`src/rtl/score_pkg.sv`:
```
// rtl/score_pkg.sv - shared FSM encoding and segment constants for the score display
package score_pkg;

    typedef enum logic [1:0] {
        ST_IDLE    = 2'd0,
        ST_CONVERT = 2'd1,
        ST_LOAD    = 2'd2
    } state_t;

    localparam int MAX_SCORE = 99;

    // Segment order is {g,f,e,d,c,b,a}, active-high.
    localparam logic [6:0] SEG_BLANK = 7'b0000000;
    localparam logic [6:0] SEG_0     = 7'b0111111;
    localparam logic [6:0] SEG_1     = 7'b0000110;
    localparam logic [6:0] SEG_2     = 7'b1011011;
    localparam logic [6:0] SEG_3     = 7'b1001111;
    localparam logic [6:0] SEG_4     = 7'b1100110;
    localparam logic [6:0] SEG_5     = 7'b1101101;
    localparam logic [6:0] SEG_6     = 7'b1111101;
    localparam logic [6:0] SEG_7     = 7'b0000111;
    localparam logic [6:0] SEG_8     = 7'b1111111;
    localparam logic [6:0] SEG_9     = 7'b1101111;

endpackage

```
`src/rtl/seg7_decoder.sv`:
```
// rtl/seg7_decoder.sv - combinational BCD to 7-segment decode, blank above 9
module seg7_decoder
    import score_pkg::*;
(
    input  logic [3:0] bcd_i,
    output logic [6:0] seg_o
);

    always_comb begin
        seg_o = SEG_BLANK;
        case (bcd_i)
            4'd0:    seg_o = SEG_0;
            4'd1:    seg_o = SEG_1;
            4'd2:    seg_o = SEG_2;
            4'd3:    seg_o = SEG_3;
            4'd4:    seg_o = SEG_4;
            4'd5:    seg_o = SEG_5;
            4'd6:    seg_o = SEG_6;
            4'd7:    seg_o = SEG_7;
            4'd8:    seg_o = SEG_8;
            4'd9:    seg_o = SEG_9;
            default: seg_o = SEG_BLANK;
        endcase
    end

endmodule

```
`src/rtl/score_display_driver.sv`:
```
// rtl/score_display_driver.sv - sequential double-dabble and two-digit multiplexed 7-segment drive
module score_display_driver
    import score_pkg::*;
#(
    parameter int BW            = 7,
    parameter int REFRESH_W     = 10,
    parameter int BLANK_LEADING = 1
) (
    input  logic          clk_i,
    input  logic          rst_ni,
    input  logic [BW-1:0] value_i,
    output logic [6:0]    seg_o,
    output logic [1:0]    dig_sel_o,
    output logic [3:0]    tens_o,
    output logic [3:0]    ones_o,
    output logic          busy_o
);

    localparam int SW = 8 + BW;
    localparam int CW = $clog2(BW + 1);
    localparam logic [BW-1:0] MAX_V = BW'(MAX_SCORE);

    state_t                 state;
    logic [BW-1:0]          last_val;
    logic [BW-1:0]          val_c;
    logic [SW-1:0]          scratch;
    logic [SW-1:0]          dabbled;
    logic [CW-1:0]          iter;
    logic [REFRESH_W-1:0]   refresh_cnt;
    logic [3:0]             digit;
    logic [6:0]             dec_seg;

    assign val_c = (value_i > MAX_V) ? MAX_V : value_i;

    // Add-3 correction on both BCD nibbles ahead of the shift; the clamp keeps tens below 10.
    always_comb begin
        dabbled = scratch;
        if (scratch[BW+3:BW] >= 4'd5)
            dabbled[BW+3:BW] = scratch[BW+3:BW] + 4'd3;
        if (scratch[BW+7:BW+4] >= 4'd5)
            dabbled[BW+7:BW+4] = scratch[BW+7:BW+4] + 4'd3;
    end

    always_ff @(posedge clk_i or negedge rst_ni) begin
        if (!rst_ni) begin
            state    <= ST_IDLE;
            last_val <= '0;
            scratch  <= '0;
            iter     <= '0;
            tens_o   <= 4'd0;
            ones_o   <= 4'd0;
            busy_o   <= 1'b0;
        end else begin
            case (state)
                ST_IDLE: begin
                    if (val_c != last_val) begin
                        last_val <= val_c;
                        scratch  <= {8'b0, val_c};
                        iter     <= '0;
                        busy_o   <= 1'b1;
                        state    <= ST_CONVERT;
                    end
                end
                ST_CONVERT: begin
                    scratch <= dabbled << 1;
                    iter    <= iter + 1'b1;
                    if (iter == CW'(BW - 1))
                        state <= ST_LOAD;
                end
                ST_LOAD: begin
                    tens_o <= scratch[BW+7:BW+4];
                    ones_o <= scratch[BW+3:BW];
                    busy_o <= 1'b0;
                    state  <= ST_IDLE;
                end
                default: begin
                    busy_o <= 1'b0;
                    state  <= ST_IDLE;
                end
            endcase
        end
    end

    // Free-running refresh; the digit flips on the wrap from all-ones to zero.
    always_ff @(posedge clk_i or negedge rst_ni) begin
        if (!rst_ni) begin
            refresh_cnt <= '0;
            dig_sel_o   <= 2'b01;
        end else begin
            refresh_cnt <= refresh_cnt + 1'b1;
            if (&refresh_cnt)
                dig_sel_o <= {dig_sel_o[0], dig_sel_o[1]};
        end
    end

    assign digit = dig_sel_o[1] ? tens_o : ones_o;

    seg7_decoder u_seg7_decoder (
        .bcd_i (digit),
        .seg_o (dec_seg)
    );

    assign seg_o = ((BLANK_LEADING != 0) && dig_sel_o[1] && (tens_o == 4'd0)) ? SEG_BLANK : dec_seg;

endmodule

```
`config.mk`:
```
export PLATFORM = ihp-sg13g2
export DESIGN_NAME = score_display_driver
export DESIGN_NICKNAME = d
export VERILOG_FILES = /design/src/rtl/score_pkg.sv /design/src/rtl/seg7_decoder.sv /design/src/rtl/score_display_driver.sv
export SDC_FILE = /design/constraint.sdc
export NUM_CORES = 1
export LEC_CHECK = 0
export ABC_CLOCK_PERIOD_IN_PS = 1320
export BUFFER_PORTS_ARGS = -buffer_cell sg13g2_buf_2
export CORE_ASPECT_RATIO = 1.75
export CORE_MARGIN = 24
export CORE_UTILIZATION = 53
export CTS_CLUSTER_DIAMETER = 100
export DETAILED_ROUTE_END_ITERATION = 7
export PLACE_DENSITY = 0.78
export SLEW_MARGIN = 20
export SYNTH_ARGS = -nofsm -noshare
export SYNTH_HDL_FRONTEND = slang
export SYNTH_HIERARCHICAL = 1
export SYNTH_SLANG_ARGS = --single-unit
```
`constraint.sdc`:
```
create_clock -name clk_i -period 1.32 [get_ports clk_i]
set_input_delay 0.132 -clock clk_i [delete_from_list [all_inputs] [get_ports clk_i]]
set_output_delay 0.132 -clock clk_i [all_outputs]
set_load 0.01 [all_outputs]
```
==> results.md, run 1 <==
| Parameter | Value |
| --- | --- |
| Hold WS | 0.113 ns |
| Period utilization | 1.02 |
| Std cell rows | 31 |
| Slew of the pin with the lowest slew margin | 0.279 ns |
| Area growth from synthesis to final layout | 13.9% |
| Most used cell along the critical path | nor2b_1 |
| Worst EP arrival | 1.22 ns |
| Largest delay share family, worst path | simple AND/OR/NAND/NOR gates |
| Pin count of the biggest net entering global routing | 9 |
| Cell-by-cell trace of the critical path | mux2_2, nor2b_1, a22oi_1, nor2b_1, and2_1, buf_2 |
| Reg-to-reg slack, setup | 0.06 ns |
| Syn_area_per_cell | 17.3 um^2 |
| Number of global-route vias before repair | 1940 |
| Cells on Worst Hold Path | 2 |
| Total Routing Usage GR | 0.0561 |
| Total power density per cell area | 991 mW/mm^2 |
| Clock slew at the register clock pins of the worst setup and hold paths | 0.05 ns |
| Average vias per placed instance | 6.09 |
| Depth of the most critical reg-to-reg path | 8 |
| Distinct cell type count of the synthesized netlist | 30 |
| Worst Min Path Start | value_i[6] |
| Sequential-to-total area share from yosys stat | 0.524 |
| Leading register cell type out of synthesis | dfrbpq_1 |
| Clock Sink Count | 48 |
| Endpoint of the lowest-slack register-to-register path | last_val[5] |
| DRT Pass-1 Iters | 4 |
| Number of port buffers | 26 |
| Number of max-cap violations | 0 |
| First-pass GRT wire length | 12.5 mm |
| Fill count | 434 |
| Clock latency on the worst-skew pair | 0.23 ns |
| Half-perimeter wire length after detailed placement | 6.02 mm |
| Number of max-fanout violations in the final report | 0 |
| Fmax | 0.742 GHz |
| Number of H-tree levels | 3 |
| Synth Register Bits | 48 |
| Outcome | complete, but fails checks |
| Kind of path behind the tightest hold check | in -> reg |
| CTS tree | built |
| Total Die Area | 0.0200 mm^2 |
| Startpoint-to-endpoint class of the critical path | reg -> out |
| Critical Path Source | dig_sel_o[1] |
| Worst-path cell with the longest stage delay | dfrbpq_2 |
| Clock period minus worst slack | 1.35 ns |
| Post-route antenna net violation count | 0 |
| Share of cells above drive strength 1 | 0.182 |
| Reg-to-Reg Start | last_val[5] |
| Post-route DRC violation count | 0 |
| Critical path required time | 1.19 ns |
| Unrepaired setup endpoints after global routing | yes |
| Effective utilization at floorplan | 0.554 |
| Inserted Clock Buffers | 9 |
| Logic depth of the worst setup path including buffers | 6 |
| Grt ovf | 0 |
| GPL Wtd Cong | 0.499 |
| Number of failing setup endpoints in the final timing report | 4 |
| Buf+Inv Stages, Crit Path | 1 |
| Overall via count from detail_route | 2002 |
| Crit end category | primary output |
| Maximum single-stage delay on the critical path | 0.23 ns |
| Final critical-path setup slack | -0.0276 ns |
| Detailed-route wire length | 7.72 mm |
| Fin nets | 340 |
| Number of slew-limit violations in the final report | 0 |
| Maximum VDD drop | 0.00939 V |
| Post-synthesis net count | 269 |
| Overall die height | 170 um |
| Slew HR | 0.889 |
| Worst hold path endpoint | last_val[6] |
| Leakage power figure | 213 nW |
| Setup slack at placement | -0.0653 ns |
| Diode count | 0 |
| Initial antenna violation count | 0 |
| Violated checks | negative setup slack |
| Number of warnings issued by yosys | 4 |
| Die Span X | 118 um |
| Detailed-route wire length per cell | 23.5 um |
| CP startpoint kind | register |
| DR iter-0 viols | 155 |
| Worst Skew | 0.00574 ns |
| Final Hold Violating Endpoints | 0 |
| Number of tap instances | 0 |
| Maximum number of buffers from clock root to sink | 2 |
| Cell area after synthesis | 0.00449 mm^2 |
| Top-level I/O count | 27 |
| Crit Path Max Fanout | 5 |
| Synthesized instance count | 260 |
| Placeable core region | 0.00810 mm^2 |
| Clk Tree Root Cell | buf_4 |
timing repair:
item / 4_1_cts / 5_1_grt
hold buffers: 0 / 0
gates resized for setup: 5 / 10
setup buffers: 8 / 5
cloned: 0 / 0
endpoints found under the setup margin: 7 / 24
pin swaps: 1 / 8
per-layer routing:
metal | vias up | wire length, um | global-route usage
Metal1 | 1058 | - | -
Metal2 | 888 | 4570 | 0.162
Metal3 | 56 | 2810 | 0.0714
Metal4 | 0 | 341 | 0.00332
Metal5 | - | 0 | 0
cells in the mapped netlist, types with 2 or more instances:
library cell	instances	area [um^2]
xor2_1	5	72.6
nand2_1	29	210
o21ai_1	37	336
mux2_1	20	363
nand4_1	2	21.8
nor4_1	3	32.7
buf_1	5	36.3
dfrbpq_1	48	2350
inv_1	22	120
nand3b_1	2	25.4
nor3_1	5	45.4
and2_2	2	21.8
xnor2_1	7	102
a21oi_1	5	45.4
a21o_1	5	63.5
a22oi_1	4	43.4
and2_1	14	127
nand3_1	8	72.6
nor2_1	16	116
a221oi_1	3	43.5
nor2b_1	5	45.4
nand2b_1	5	45.4
through the flow:
stage	util	setup TNS, ns	instance area (um^2)	instances	total power, W
after floorplan	-	0	4490	260	0.00393
after global placement	0.598	-0.0274	4840	307	0.00440
after detailed placement	0.598	-0.545	4840	307	0.00445
after CTS	0.623	-0.00305	5040	324	0.00503
after global routing	0.631	-0.585	5110	329	0.00538
final	0.631	-0.0514	5110	329	0.00507
where the power goes:
group / internal (W) / switching, W
Sequential: 0.00259 / 0.000261
Combinational: 0.000830 / 0.000848
Clock: 0.000250 / 0.000289
kinds of logic after synthesis:
kind of cell	count (synthesis)	synth area share
and+or+nand+nor	96	0.185
AOI/OAI and AO/OA	55	0.122
muxes	20	0.0808
DFF	48	0.524
xor gates and xnor gates	12	0.0388
buffers and inverters	29	0.0501
layout by cell type (no fill, tap or decap), drive strengths merged, types with 3 or more instances in the layout:
cell	synthesis	final
a21o	5	5
a21oi	6	6
a221oi	3	3
a22oi	4	4
and2	16	16
buf	7	76
dfrbpq	48	48
inv	22	22
mux2	20	20
nand2	29	29
nand2b	6	6
nand3	8	8
nor2	16	16
nor2b	6	6
nor3	5	5
nor4	3	3
o21ai	37	37
xnor2	7	7
xor2	5	5
area by class of cell:
class,instances,area (um^2),area share
Clock buffer,9,131,0.0256
Timing Repair Buffer,67,568,0.111
Multi-Input combinational cell,183,1940,0.379
Inverter,22,120,0.0234
Sequential cell,48,2360,0.461
how the worst max path moves through the flow:
stage / endpoint / slack (ns)
final: seg_o[3] / -0.03
after global routing: seg_o[3] / -0.11
after CTS: seg_o[3] / -0.003
after detailed placement: scratch[14] / -0.07
after global placement: scratch[14] / -0.005
after floorplan: scratch[7] / 0.04
sequential cells by signal, indices dropped and copies added, names as in the netlist:
signal	cells
refresh_cnt	10
scratch	15
busy_o	1
tens_o	4
ones_o	4
dig_sel_o	2
state	2
last_val	7
iter	3
No activity file was read; power rests on OpenSTA's default activity.
==> run 2, diff against run 1 <==
Settings changed: GPL_TIMING_DRIVEN from default to 0.
==> results.md, run 2 (synthesis results as in run 1) <==
| Parameter | Value |
| --- | --- |
| Inserted Clock Buffers | 9 |
| DRT Pass-1 Iters | 4 |
| Maximum single-stage delay on the critical path | 0.23 ns |
| Largest registers | scratch (15), refresh_cnt (10), last_val (7) |
| Depth of the most critical reg-to-reg path | 9 |
| Number of max-fanout violations in the final report | 0 |
| Top library cells by usage in the layout, fill and taps aside | dfrbpq_1, o21ai_1, buf_2 |
| GPL Wtd Cong | 0.500 |
| Top-level I/O count | 27 |
| First-pass GRT wire length | 12.4 mm |
| Clock period minus worst slack | 1.38 ns |
| Clock latency on the worst-skew pair | 0.23 ns |
| Most used cell along the critical path | and2_1 |
| Cells on Worst Hold Path | 3 |
| Number of tap instances | 0 |
| Detailed-route wire length per cell | 23.9 um |
| Violated checks | negative setup slack |
| Setup slack at placement | -0.709 ns |
| Reg-to-reg slack, setup | 0 ns |
| CP startpoint kind | register |
| Slew of the pin with the lowest slew margin | 0.302 ns |
| Leakage power figure | 208 nW |
| Number of global-route vias before repair | 1921 |
| Fill count | 418 |
| Crit end category | primary output |
| Period utilization | 1.04 |
| Number of failing setup endpoints in the final timing report | 6 |
| Largest register by flop count | scratch |
| Most common library cell in the layout ignoring fill and taps | dfrbpq_1 |
| Share of cells above drive strength 1 | 0.187 |
| Initial antenna violation count | 0 |
| Startpoint-to-endpoint class of the critical path | reg -> out |
| Maximum VDD drop | 0.0116 V |
| Area growth from synthesis to final layout | 16.7% |
| Number of H-tree levels | 3 |
| Max reg flops | 15 |
| Post-route DRC violation count | 0 |
| Unrepaired setup endpoints after global routing | yes |
| Number of port buffers | 26 |
| Pin count of the biggest net entering global routing | 9 |
| Critical path required time | 1.19 ns |
| Kind of path behind the tightest hold check | in -> reg |
| Worst-path cell with the longest stage delay | dfrbpq_2 |
| Detailed-route wire length | 7.78 mm |
| Cell-by-cell trace of the critical path | mux2_1, buf_8, nor2b_2, buf_1, o21ai_1, and2_1, and2_1, buf_2 |
| Diode count | 0 |
| Total Die Area | 0.0200 mm^2 |
| Overall via count from detail_route | 2009 |
| Grt ovf | 0 |
| Reg-to-Reg Start | last_val[0] |
| Fmax | 0.726 GHz |
| Worst Skew | 0.00526 ns |
| Number of slew-limit violations in the final report | 0 |
| Average vias per placed instance | 6.16 |
| Buf+Inv Stages, Crit Path | 3 |
| Placeable core region | 0.00810 mm^2 |
| Clk Tree Root Cell | buf_4 |
| Endpoint of the lowest-slack register-to-register path | last_val[5] |
| Worst hold path endpoint | last_val[2] |
| Maximum number of buffers from clock root to sink | 2 |
| CTS tree | built |
| Std cell rows | 31 |
| Cell area reported after detailed placement | 0.00482 mm^2 |
| Slew HR | 0.879 |
| Half-perimeter wire length after detailed placement | 5.82 mm |
| Worst Min Path Start | value_i[2] |
| Final Power | 0.00517 W |
| Total power density per cell area | 986 mW/mm^2 |
| Outcome | complete, but fails checks |
| Clock Sink Count | 48 |
| Fin nets | 337 |
| DR iter-0 viols | 148 |
| Largest delay share family, worst path | buffers and inverters |
| Fin area | 0.00524 mm^2 |
| Number of max-cap violations | 0 |
| Post-route antenna net violation count | 0 |
| Worst EP arrival | 1.25 ns |
| Final critical-path setup slack | -0.0578 ns |
| Clock slew at the register clock pins of the worst setup and hold paths | 0.05 ns |
| Die Span X | 118 um |
| Crit Path Max Fanout | 7 |
| Final Hold Violating Endpoints | 0 |
| Overall die height | 170 um |
| Hold WS | 0.0812 ns |
| Effective utilization at floorplan | 0.554 |
| Total Routing Usage GR | 0.0564 |
[run 2: cell types whose count changed in the layout (fill, tap and decap cells not counted), sizes merged]
cell	previous run	this run
buf	76	73
[run 2: how the worst max path moves through the flow]
stage | start | endpoint | slack (ns) | cells after the start
detailed placement | value_i[5] | scratch[14] | -0.71 | 11
floorplan | value_i[5] | scratch[7] | 0.04 | 8
global placement | value_i[5] | scratch[14] | -0.27 | 9
global route | dig_sel_o[1] | seg_o[3] | -0.16 | 7
finish | dig_sel_o[1] | seg_o[1] | -0.06 | 8
CTS | dig_sel_o[1] | seg_o[3] | -0.06 | 7
[run 2: layout make-up]
type                            instances  area [um^2]  share of cell area
Clock buffer                            9          131              0.0249
Sequential cell                        48         2360               0.449
Inverter                               22          120              0.0229
Multi-Input combinational cell        183         1940               0.370
Buffer                                  5         74.4              0.0142
Timing Repair Buffer                   59          622               0.119
[run 2: per-stage QoR]
stage	instances	util	TNS (ns)
after floorplan	260	-	0
after global placement	286	0.583	-5.14
after detailed placement	299	0.595	-10.99
after CTS	315	0.623	-0.125
after global routing	326	0.647	-1.40
final	326	0.647	-0.264
[run 2: what timing repair did]
action                                  4_1_cts  5_1_grt
gates cloned                                  0        0
setup buffers                                 9       11
endpoints found under the setup margin       29       27
hold buffers                                  0        0
gates resized for setup                      14       12
pin swaps                                     7       13
[run 2: worst register-to-register path, stage delays in order (launching register included)]
cell	delay, ns
dfrbpq_2	0.20
xnor2_1	0.10
nand2_1	0.06
mux2_1	0.13
a221oi_1	0.15
buf_2	0.13
buf_2	0.09
buf_8	0.07
nand2b_2	0.11
mux2_1	0.18
[run 2: power breakdown]
part | total [W] | switching [W] | internal, W
combinational | 0.00179 | 0.000867 | 0.000925
clock | 0.000548 | 0.000297 | 0.000250
sequential | 0.00283 | 0.000244 | 0.00258
total | 0.00517 | 0.00141 | 0.00376
[run 2: per-layer routing]
metal | wire (um) | up-vias | track usage
Metal1 | - | 1063 | -
Metal2 | 4520 | 896 | 0.163
Metal3 | 3060 | 50 | 0.0737
Metal4 | 197 | 0 | 0
Metal5 | 0 | - | 0
==> run 3, diff against run 2 <==
Settings changed: SETUP_SLACK_MARGIN from default to 0.1.
==> results.md, run 3 (synthesis results as in run 1) <==
| Parameter | Value |
| --- | --- |
| Clk Tree Root Cell | buf_4 |
| Top library cells by usage in the layout, fill and taps aside | dfrbpq_1, o21ai_1, buf_1 |
| Most used cell along the critical path | buf_8 |
| Std cell rows | 31 |
| Die Span X | 118 um |
| Fin area | 0.00537 mm^2 |
| Metal3 routed wirelength | 3.12 mm |
| Total instance count after detailed placement | 299 |
| Outcome | complete, but fails checks |
| First-pass GRT wire length | 12.7 mm |
| Pin count of the biggest net entering global routing | 9 |
| Worst Skew | 0.00486 ns |
| Violated checks | negative setup slack |
| Half-perimeter wire length after detailed placement | 5.75 mm |
| Grt ovf | 0 |
| Inserted Clock Buffers | 9 |
| Maximum number of buffers from clock root to sink | 2 |
| Unrepaired setup endpoints after global routing | yes |
| Startpoint-to-endpoint class of the critical path | reg -> out |
| Reg-to-reg slack, setup | -0.04 ns |
| Number of failing setup endpoints in the final timing report | 17 |
| Clock slew at the register clock pins of the worst setup and hold paths | 0.04 ns |
| Worst-path cell with the longest stage delay | dfrbpq_2 |
| Post-route DRC violation count | 0 |
| Number of max-cap violations | 0 |
| Period utilization | 1.06 |
| Maximum single-stage delay on the critical path | 0.20 ns |
| Slew of the pin with the lowest slew margin | 0.320 ns |
| Critical path required time | 1.19 ns |
| Kind of path behind the tightest hold check | in -> reg |
| Diode count | 0 |
| Total power density per cell area | 979 mW/mm^2 |
| Number of slew-limit violations in the final report | 0 |
| Number of tap instances | 0 |
| Number of H-tree levels | 3 |
| CP startpoint kind | register |
| Area growth from synthesis to final layout | 19.7% |
| Count of hold-fix buffers inserted at cts | 0 |
| Reg-to-Reg Start | last_val[0] |
| Largest registers | scratch (15), refresh_cnt (10), last_val (7) |
| Summed negative setup slack over all endpoints | -0.546 ns |
| Total Die Area | 0.0200 mm^2 |
| Top-level I/O count | 27 |
| Critical Path Source | dig_sel_o[1] |
| Post-route antenna net violation count | 0 |
| Metal4 wire length | 424 um |
| Number of global-route vias before repair | 1994 |
| Worst setup path endpoint | seg_o[3] |
| Area occupied by multi-input gates | 0.00195 mm^2 |
| Maximum VDD drop | 0.00654 V |
| Detailed-route wire length per cell | 24.2 um |
| Fill count | 404 |
| Endpoint of the lowest-slack register-to-register path | scratch[7] |
| Area of all sequential standard cells | 0.00236 mm^2 |
| Effective utilization at floorplan | 0.554 |
| GPL Wtd Cong | 0.508 |
| Fin nets | 338 |
| Crit Path Max Fanout | 7 |
| Depth of the most critical reg-to-reg path | 10 |
| Final core utilization | 0.663 |
| Cell area reported after detailed placement | 0.00482 mm^2 |
| Leakage power figure | 205 nW |
| Initial antenna violation count | 0 |
| Total Routing Usage GR | 0.0579 |
| Final critical-path setup slack | -0.0796 ns |
| Clock period minus worst slack | 1.40 ns |
| Clock latency on the worst-skew pair | 0.23 ns |
| CTS tree | built |
| Final Hold Violating Endpoints | 0 |
| Largest register by flop count | scratch |
| Max reg flops | 15 |
| Detailed-route wire length | 7.92 mm |
| Placeable core region | 0.00810 mm^2 |
| Wire length on Metal2 | 4.38 mm |
| Share of cells above drive strength 1 | 0.205 |
| Most common library cell in the layout ignoring fill and taps | dfrbpq_1 |
| Slew HR | 0.872 |
| Setup slack at placement | -0.710 ns |
| Cell-by-cell trace of the critical path | buf_8, mux2_1, buf_8, nor2b_2, a22oi_1, nor2b_1, and2_1, buf_2 |
| Average vias per placed instance | 6.28 |
| Fmax | 0.714 GHz |
| Number of port buffers | 26 |
| DR iter-0 viols | 197 |
| DRT Pass-1 Iters | 4 |
| Final Instance Count excl. Fillers | 327 |
| Crit end category | primary output |
| Number of max-fanout violations in the final report | 0 |
| Worst EP arrival | 1.27 ns |
| Overall via count from detail_route | 2055 |
| Overall die height | 170 um |
| Clock Sink Count | 48 |
run 3: routing by layer:
metal | up-vias | global-route usage | part of all wire
Metal4 | 0 | 0.000949 | 0.054
Metal1 | 1058 | - | -
Metal3 | 65 | 0.0778 | 0.39
Metal2 | 932 | 0.164 | 0.55
Metal5 | - | 0 | 0
run 3: how the worst min path moves through the flow:
stage | startpoint | to | cells after the start
floorplan | rst_ni | busy_o | 0
global placement | refresh_cnt[0] | refresh_cnt[0] | 1
detailed placement | refresh_cnt[1] | refresh_cnt[1] | 1
CTS | value_i[2] | last_val[2] | 3
global route | value_i[2] | last_val[2] | 3
finish | value_i[2] | last_val[2] | 3
run 3: area by class of cell:
type                       count  share of cell area
clock buffer                   9              0.0243
inverter                      22              0.0223
sequential                    48               0.439
multi-input combinational    183               0.363
buffer                         7              0.0226
timing repair buffer          58               0.129
run 3: power breakdown:
part / switching (W) / internal, W
clock: 0.000296 / 0.000251
combinational: 0.000902 / 0.000981
sequential: 0.000245 / 0.00259
total: 0.00144 / 0.00382
run 3: timing repair:
action                                  in CTS  in global routing
pin swaps                                   12                 18
endpoints found under the setup margin      34                 38
setup buffers                               16                  3
gates resized for setup                     26                 11
run 3: worst max-delay path: cells and delay by family, from the launching register on:
family	cells	cell delay [ns]
buffers and inverters	3	0.26
DFF	1	0.20
muxes	1	0.18
and+or+nand+nor	3	0.29
AOI/OAI and AO/OA	1	0.11
run 3: through the flow:
step | total power [W] | hold slack, ns
after floorplan | 0.00393 | 0.229
after global placement | 0.00438 | 0.255
after detailed placement | 0.00447 | 0.260
after CTS | 0.00522 | 0.0917
after global routing | 0.00557 | 0.0895
final | 0.00526 | 0.0989
